[src/rtl/fht_seq_ctrl.sv]
// Address and strobe sequencer for an in-place 4-bank fast Hartley transform.
// Every output is registered; iHOLD freezes the sequence and masks strobes.
module fht_seq_ctrl #(
    parameter int A_BIT    = 8,
    parameter int PIPE_LAT = 3
) (
    input  logic               iCLK,
    input  logic               iRESET,
    input  logic               iSTART,
    input  logic [3:0]         iNUM_STAGE,
    input  logic               iHOLD,
    output logic               oBUSY,
    output logic               oDONE,
    output logic               oERR,
    output logic [3:0]         oSTAGE,
    output logic               oST_ZERO,
    output logic               oST_LAST,
    output logic [A_BIT-1:0]   oADDR_RD,
    output logic               oRD_EN,
    output logic [A_BIT-1:0]   oADDR_WR,
    output logic               oWE_A,
    output logic               oWE_B,
    output logic [A_BIT-3:0]   oADDR_COEF,
    output logic [A_BIT-1:0]   oSECTOR,
    output logic               oSOURCE_DATA
);
    localparam int MAX_STG = A_BIT + 2;
    localparam int C_BIT   = A_BIT - 2;
    localparam int D_BIT   = $clog2(PIPE_LAT + 1);

    typedef enum logic [2:0] {
        S_IDLE,
        S_READ,
        S_DRAIN,
        S_NEXT,
        S_DONE
    } state_t;

    state_t           state_reg;
    logic [3:0]       num_stage_reg;
    logic [3:0]       stage_reg;
    logic [A_BIT-1:0] rd_cnt_reg;
    logic [D_BIT-1:0] drain_cnt_reg;
    logic [C_BIT-1:0] coef_cnt_reg;
    logic [C_BIT-1:0] coef_addr_reg;
    logic [A_BIT-1:0] addr_rd_reg;
    logic [A_BIT-1:0] addr_wr_reg;
    logic [A_BIT-1:0] sector_reg;
    logic             busy_reg;
    logic             done_reg;
    logic             err_reg;
    logic             st_zero_reg;
    logic             st_last_reg;
    logic             rd_en_reg;
    logic             we_a_reg;
    logic             we_b_reg;
    logic             source_reg;

    // Delay line carries the stage parity so write routing follows the read's stage.
    logic             dl_en_reg   [PIPE_LAT];
    logic [A_BIT-1:0] dl_addr_reg [PIPE_LAT];
    logic             dl_par_reg  [PIPE_LAT];

    int unsigned      sh_amt;
    logic [A_BIT-1:0] sec_mask;
    logic [A_BIT-1:0] sector_next;
    logic             sector_end;
    logic             start_legal;
    logic [C_BIT-1:0] coef_rev;

    always_comb begin
        sh_amt = 0;
        if (int'(stage_reg) < A_BIT) begin
            sh_amt = A_BIT - int'(stage_reg);
        end
        sec_mask    = ~({A_BIT{1'b1}} << sh_amt);
        sector_next = rd_cnt_reg >> sh_amt;
        sector_end  = &(rd_cnt_reg | ~sec_mask);
        start_legal = (iNUM_STAGE != 4'd0) && (int'(iNUM_STAGE) <= MAX_STG);
    end

    for (genvar gi = 0; gi < C_BIT; gi++) begin : g_rev
        assign coef_rev[gi] = coef_cnt_reg[C_BIT-1-gi];
    end

    always_ff @(posedge iCLK) begin
        if (iRESET) begin
            for (int i = 0; i < PIPE_LAT; i++) begin
                dl_en_reg[i]   <= 1'b0;
                dl_addr_reg[i] <= '0;
                dl_par_reg[i]  <= 1'b0;
            end
        end else if (!iHOLD) begin
            dl_en_reg[0]   <= (state_reg == S_READ);
            dl_addr_reg[0] <= rd_cnt_reg;
            dl_par_reg[0]  <= stage_reg[0];
            for (int i = 1; i < PIPE_LAT; i++) begin
                dl_en_reg[i]   <= dl_en_reg[i-1];
                dl_addr_reg[i] <= dl_addr_reg[i-1];
                dl_par_reg[i]  <= dl_par_reg[i-1];
            end
        end
    end

    always_ff @(posedge iCLK) begin
        if (iRESET) begin
            state_reg     <= S_IDLE;
            num_stage_reg <= '0;
            stage_reg     <= '0;
            rd_cnt_reg    <= '0;
            drain_cnt_reg <= '0;
            coef_cnt_reg  <= '0;
            coef_addr_reg <= '0;
            addr_rd_reg   <= '0;
            addr_wr_reg   <= '0;
            sector_reg    <= '0;
            busy_reg      <= 1'b0;
            done_reg      <= 1'b0;
            err_reg       <= 1'b0;
            st_zero_reg   <= 1'b0;
            st_last_reg   <= 1'b0;
            rd_en_reg     <= 1'b0;
            we_a_reg      <= 1'b0;
            we_b_reg      <= 1'b0;
            source_reg    <= 1'b0;
        end else if (iHOLD) begin
            rd_en_reg <= 1'b0;
            we_a_reg  <= 1'b0;
            we_b_reg  <= 1'b0;
        end else begin
            rd_en_reg   <= 1'b0;
            err_reg     <= 1'b0;
            done_reg    <= 1'b0;
            addr_wr_reg <= dl_addr_reg[PIPE_LAT-1];
            we_a_reg    <= dl_en_reg[PIPE_LAT-1] &  dl_par_reg[PIPE_LAT-1];
            we_b_reg    <= dl_en_reg[PIPE_LAT-1] & ~dl_par_reg[PIPE_LAT-1];
            case (state_reg)
                S_IDLE: begin
                    if (iSTART) begin
                        if (start_legal) begin
                            state_reg     <= S_READ;
                            num_stage_reg <= iNUM_STAGE;
                            stage_reg     <= '0;
                            rd_cnt_reg    <= '0;
                            drain_cnt_reg <= '0;
                            coef_cnt_reg  <= '0;
                            source_reg    <= 1'b0;
                            busy_reg      <= 1'b1;
                            st_zero_reg   <= 1'b1;
                            st_last_reg   <= (iNUM_STAGE == 4'd1);
                        end else begin
                            err_reg <= 1'b1;
                        end
                    end
                end
                S_READ: begin
                    rd_en_reg     <= 1'b1;
                    addr_rd_reg   <= rd_cnt_reg;
                    sector_reg    <= sector_next;
                    coef_addr_reg <= coef_rev;
                    if (sector_end) begin
                        coef_cnt_reg <= coef_cnt_reg + C_BIT'(1);
                    end
                    rd_cnt_reg <= rd_cnt_reg + A_BIT'(1);
                    if (rd_cnt_reg == '1) begin
                        state_reg     <= S_DRAIN;
                        drain_cnt_reg <= '0;
                    end
                end
                S_DRAIN: begin
                    if (drain_cnt_reg == D_BIT'(PIPE_LAT - 1)) begin
                        state_reg <= S_NEXT;
                    end else begin
                        drain_cnt_reg <= drain_cnt_reg + D_BIT'(1);
                    end
                end
                S_NEXT: begin
                    if (stage_reg == num_stage_reg - 4'd1) begin
                        state_reg <= S_DONE;
                        done_reg  <= 1'b1;
                    end else begin
                        state_reg    <= S_READ;
                        stage_reg    <= stage_reg + 4'd1;
                        source_reg   <= ~source_reg;
                        coef_cnt_reg <= '0;
                        st_zero_reg  <= 1'b0;
                        st_last_reg  <= (stage_reg + 4'd2 == num_stage_reg);
                    end
                end
                S_DONE: begin
                    state_reg   <= S_IDLE;
                    busy_reg    <= 1'b0;
                    st_zero_reg <= 1'b0;
                    st_last_reg <= 1'b0;
                end
                default: state_reg <= S_IDLE;
            endcase
        end
    end

    assign oBUSY        = busy_reg;
    assign oDONE        = done_reg;
    assign oERR         = err_reg;
    assign oSTAGE       = stage_reg;
    assign oST_ZERO     = st_zero_reg;
    assign oST_LAST     = st_last_reg;
    assign oADDR_RD     = addr_rd_reg;
    assign oRD_EN       = rd_en_reg;
    assign oADDR_WR     = addr_wr_reg;
    assign oWE_A        = we_a_reg;
    assign oWE_B        = we_b_reg;
    assign oADDR_COEF   = coef_addr_reg;
    assign oSECTOR      = sector_reg;
    assign oSOURCE_DATA = source_reg;
endmodule

[config.mk]
export PLATFORM = ihp-sg13g2
export DESIGN_NAME = fht_seq_ctrl
export DESIGN_NICKNAME = d
export VERILOG_FILES = /design/src/rtl/fht_seq_ctrl.sv
export SDC_FILE = /design/constraint.sdc
export NUM_CORES = 1
export LEC_CHECK = 0
export BUFFER_PORTS_ARGS = -buffer_cell sg13g2_buf_1
export CAP_MARGIN = 20
export CELL_PAD_IN_SITES_DETAIL_PLACEMENT = 1
export CELL_PAD_IN_SITES_GLOBAL_PLACEMENT = 2
export CORE_ASPECT_RATIO = 0.6
export CORE_UTILIZATION = 42
export DETAILED_ROUTE_END_ITERATION = 8
export PLACE_DENSITY_LB_ADDON = 0.25
export SLEW_MARGIN = 25
export SYNTH_ARGS = -nofsm -noshare
export SYNTH_HDL_FRONTEND = slang
export SYNTH_SLANG_ARGS = --single-unit
[constraint.sdc]
create_clock -name iCLK -period 3.7 [get_ports iCLK]
set_input_delay 0.925 -clock iCLK [delete_from_list [all_inputs] [get_ports iCLK]]
set_output_delay 0.925 -clock iCLK [all_outputs]
set_load 0.02 [all_outputs]
## After elaboration in Yosys (flattened, before gate mapping)

Memory sizes are Yosys's and may differ from the RTL's. A register that Yosys moved wholly into a read port is not among the register bits.
Index checks and enable logic that the tools add are counted.

| cells by class | value |
|---|---|
| add/subtract/negate cells | 7 |
| $mul | 0 |
| div/mod/pow operators | 0 |
| $lt $le $gt $ge | 2 |
| eq/ne operators | 16 |
| shifts and indexed selects | 2 |
| mux-type cells | 57 |
| bitwise operators | 17 |
| reduce and logical (&&, ||, !) cells | 21 |

Operators by type and width:

| kind | number |
|---|---|
| $mux 8 | 5 |
| $mux 32 | 1 |
| $shl 8x32->8 const A | 1 |
| $shr 8x32->8 | 1 |
| $mux 1 | 26 |
| $mux 6 | 4 |
| $pmux 6 s3 | 1 |
| $not 8->8 | 2 |
| $pmux 8 s2 | 1 |
| $mux 3 | 5 |
| $reduce_and 5->1 | 3 |
| $mux 4 | 3 |
| $ne 2x2->1 const B | 6 |
| $pmux 3 s4 | 1 |
| $reduce_and 4->1 | 3 |
| $reduce_and 6->1 | 2 |
| $or 1x1->1 | 9 |
| $reduce_bool 3->1 | 3 |
| $add 8x1->8 const B | 1 |
| $eq 4x4->1 | 2 |
| $eq 8x8->1 const B | 1 |
| $mux 2 | 4 |
| $or 8x8->8 | 1 |
| $pmux 4 s2 | 1 |
| 27 further kinds | 35 |

| storage, ports and cells | value |
|---|---|
| bits in registers | 58 |
| latch bits | 0 |
| RAM bits | 30 |
| memory bits (read-only) | 0 |
| input bits | 8 |
| output and inout bits | 43 |
| word-level logic and storage cells | 143 |
| memories | 3 |

Memory list:

| memory | words | width | rd ports | clocked after memory_dff | wr ports | RTL line | RTL |
|---|---|---|---|---|---|---|---|
| dl_addr_reg | 3 | 8 | 3 | 1 | 3 | 61 | `logic [A_BIT-1:0] dl_addr_reg [PIPE_LAT];` |
| dl_en_reg | 3 | 1 | 3 | 0 | 3 | 60 | `logic dl_en_reg [PIPE_LAT];` |
| dl_par_reg | 3 | 1 | 3 | 0 | 3 | 62 | `logic dl_par_reg [PIPE_LAT];` |

## Longest topological paths before layout

| logic depth | value |
|---|---|
| word-level depth | 9 |
| mapped depth | 9 |
| depth with buffers taken out | 6 |

## Worst setup path before layout

Ideal clock, no wire load.

| timing path | value |
|---|---|
| path kind | input -> register |
| start point | in iNUM_STAGE[1] |
| end point | reg drain_cnt_reg[0] |
| library setup time | 126 ps |
| arrival time | 1827 ps |
| data required time | 3574 ps |
| slack | 1747 ps |
| cell stages on the path | 8 |
| buffers on the path | 2 |
| cells stage by stage | a21o_1 > a22oi_1 > buf_1 > a21oi_2 > or2_1 > buf_2 > or4_1 > a21oi_1 |

| between the ends | value |
|---|---|
| longest elaborated chain between the ends | 4 |
| elaborated cells on any way between the ends | 5 |
| classes of those cells | order compare: 1; eq/ne: 1; reduce/logical: 3 |

Ends and longest elaborated chain:

| element | RTL line | RTL |
|---|---|---|
| from (decl) | 10 | `input logic [3:0] iNUM_STAGE,` |
| $le 4x4->1 / $reduce_bool 4->1 (equally long branches) | 79 | `start_legal = (iNUM_STAGE != 4'd0) && (int'(iNUM_STAGE) <= MAX_STG);` |
| $logic_and 1x1->1 * | 79 |  |
| $ne 2x2->1 (no source line) * | -- |  |
| $reduce_and 6->1 (no source line) * | -- |  |
| to (signal assigned) | 174 | `drain_cnt_reg <= drain_cnt_reg + D_BIT'(1);` |
| to (decl) | 43 | `logic [D_BIT-1:0] drain_cnt_reg;` |

Mark *: on every way between the ends. The rest lies on a longest branch, timed or not.
A chain may end at the register's enable or synchronous reset.

## Final worst setup path

| timing path | value |
|---|---|
| start point | in iHOLD |
| end point | reg coef_addr_reg[3], in the netlist oADDR_COEF[3] |

| between the ends | value |
|---|---|
| longest elaborated chain between the ends | 2 |

Ends and longest elaborated chain:

| element | RTL line | RTL |
|---|---|---|
| from (decl) | 11 | `input logic iHOLD,` |
| $not 1->1 (no source line) | -- |  |
| $reduce_and 2->1 (no source line) | -- |  |
| to (signal assigned) | 160 | `coef_addr_reg <= coef_rev;` |
| to (decl) | 45 | `logic [C_BIT-1:0] coef_addr_reg;` |

No other way between the ends.

==> metrics <==
Final Hold Vio Count 0; post-route minimum period between 2 and 2.5 ns; leak pwr between 600 and 700 nW; io pins 51; ranking of synthesized cells by area dfrbpq_1 (52%), nand2_1 (10%), a21oi_1 (7.3%), o21ai_1 (3.1%), nor2_1 (2.8%); Top FF cell, synth dfrbpq_1; largest family of logic cells by synthesized area simple AND/OR/NAND/NOR gates; DRC viols 0; Clock Skews 0.005229 ns; drt first pass iters 4; initial antenna violation count 0; Reg2Reg Depth 8; Worst R2R Start oSTAGE[1]; # H-tree levels 4; area share of the largest cell type after synthesis 0.5228; Syn. warnings 1; final core utilization 0.5169; post-CTS setup buffers 0; Post-Synthesis Cells around 570; register area share after synthesis 0.5228; max cap viols 0; max FFs per register 24; Worst Tran Pin Value approximately 0.48 ns; period utilization 0.5728; crit start category input pin; Place WS 1.274 ns; hold_sp dl_par_reg[0][2]; Compound-Gate Fraction of Synth Area 0.1371; Synth Register Bits 96; post-route setup TNS 0 ns; RSZ-0062 raised after global routing no; Clock Latency Late Sink about 0.29 ns; CP endpoint kind flip-flop; post-synth top area cell dfrbpq_1; status complete, but fails checks; Hold Path Class reg2reg; synthesized area per cell 15.73 um^2; full die area between 30000 and 40000 um^2; max frequency between 0.4 and 0.5 GHz; R2R Setup Slk about 1.8 ns; via/cell ratio ~5.7; clock sinks 96; gpl congestion 0.4893; CTS root buffer buf_8; vias in the first global route around 4600; cts repair resizes 0; Core ar. between 20000 and 25000 um^2; chip height approximately 150 um; Rows 29; Hold Slack 0.2705 ns; XOR/XNOR Fraction of Synth Area 0.01775; worst-case clock buffer depth 2; Clk pin slew, worst setup/hold paths ~0.030 ns; # placed instances between 700 and 800; share of cells above drive strength 1 0.03310; hpwl dp roughly 15 mm; critical path class in2reg; Tot Pwr around 2.5 mW; pin count of the biggest net entering global routing 17; CTS Buf Count 17; Post-Layout Cell Count around 730; port bufs 50; routed vias approximately 4200; Simple-Gate Fraction of Synth Area 0.2328; Max-Slew Margin vs Limit 0.8079; post-route cell area about 11000 um^2; area of the mapped netlist approximately 9000 um^2; Peak supply drop just under 6000 uV; Tapcell Cnt 0; ANT cells 0; Nets 735; fin worst setup slack roughly 1.6 ns; Avg WL per Cell between 20 and 30 um; Final Max Slew Viols 0; most numerous cell in the Yosys netlist nand2_1; CP max FO 8; distinct cell type count after synthesis 33; 1st-iter DRT viols around 170; failing checks fanout limit; Area growth syn-to-layout 18.82%; Post-DP Area 9939 um^2; power per cell area ~240 nW/um^2; overall routed net length approximately 19 mm; grt ovf 0; arrival time at the worst endpoint between 2 and 2.5 ns; Starting Density 0.4350; multiplexer share of the synthesized area 0.03066; Post-DRT Antenna Nets 0; CTS hold repair buffers 0; Tot GR Track Use 0.07749; top cells by count, synth nand2_1 (125), dfrbpq_1 (96), a21oi_1 (72), nor2_1 (35), o21ai_1 (31); die width roughly 220 um; TritonCTS clock tree built; first-pass GRT wire length approximately 30 mm; CP required 3.86 ns; r2r endpoint coef_cnt_reg[3]; max-fanout violation count 1; crit path to oADDR_COEF[3]; Final setup viols 0; CP startpoint iHOLD
## layer usage
layer | routed length, um | global-route usage
Metal2 | 9142 | 0.1765
Metal3 | 9325 | 0.1377
Metal4 | 261 | 0
Metal5 | 0 | 0
## worst max-delay path, stage by stage
cell and delay (ns):
buf_1 0.15, buf_1 0.20, inv_1 0.15, nand2_1 0.11, buf_1 0.21, buf_1 0.20
buf_1 0.18, nand2_1 0.08, a21oi_1 0.08
## worst min-delay path by stage
stage	end	slack, ns	cells after the start
after floorplan	oWE_B	0.24	1
after global placement	oWE_B	0.25	1
after detailed placement	oWE_B	0.26	1
after CTS	oWE_B	0.27	1
after global routing	oWE_B	0.29	1
final	oWE_B	0.27	1
## placed cells by master, fill, tap and decap left out, drive strengths merged, types with 11 or more instances in the layout
cell / netlist / layout
a21oi: 74 / 74
buf: 51 / 109
dfrbpq: 96 / 96
inv: 20 / 20
mux2: 11 / 11
nand2: 127 / 127
nand3: 17 / 17
nor2: 35 / 35
nor2b: 16 / 16
nor3: 23 / 23
o21ai: 31 / 31
tiehi: 1 / 96
xnor2: 11 / 11
## where the power goes
part	switching, mW	internal (mW)
clock	0.311	0.646
sequential	0.00744	1.42
combinational	0.0960	0.0347
total	0.415	2.10
## kinds of logic (layout without fill, tap and decap cells)
group	after synthesis	count (layout)
AO/OA/AOI/OAI	126	126
XOR/XNOR	11	11
buffers and inverters	71	129
flip-flops	96	96
multiplexers	13	13
other	1	96
AND/OR/NAND/NOR	254	254
## area by class of cell
class	count	area, um^2
Clock buffer	17	749.3
Multi-Input combinational cell	404	3763
Tie cell	96	696.7
Timing Repair Buffer	92	667.7
Fill cell	1404	9990
Inverter	20	108.9
Sequential cell	96	4703
Note: power is estimated with default switching activity, not from simulation.
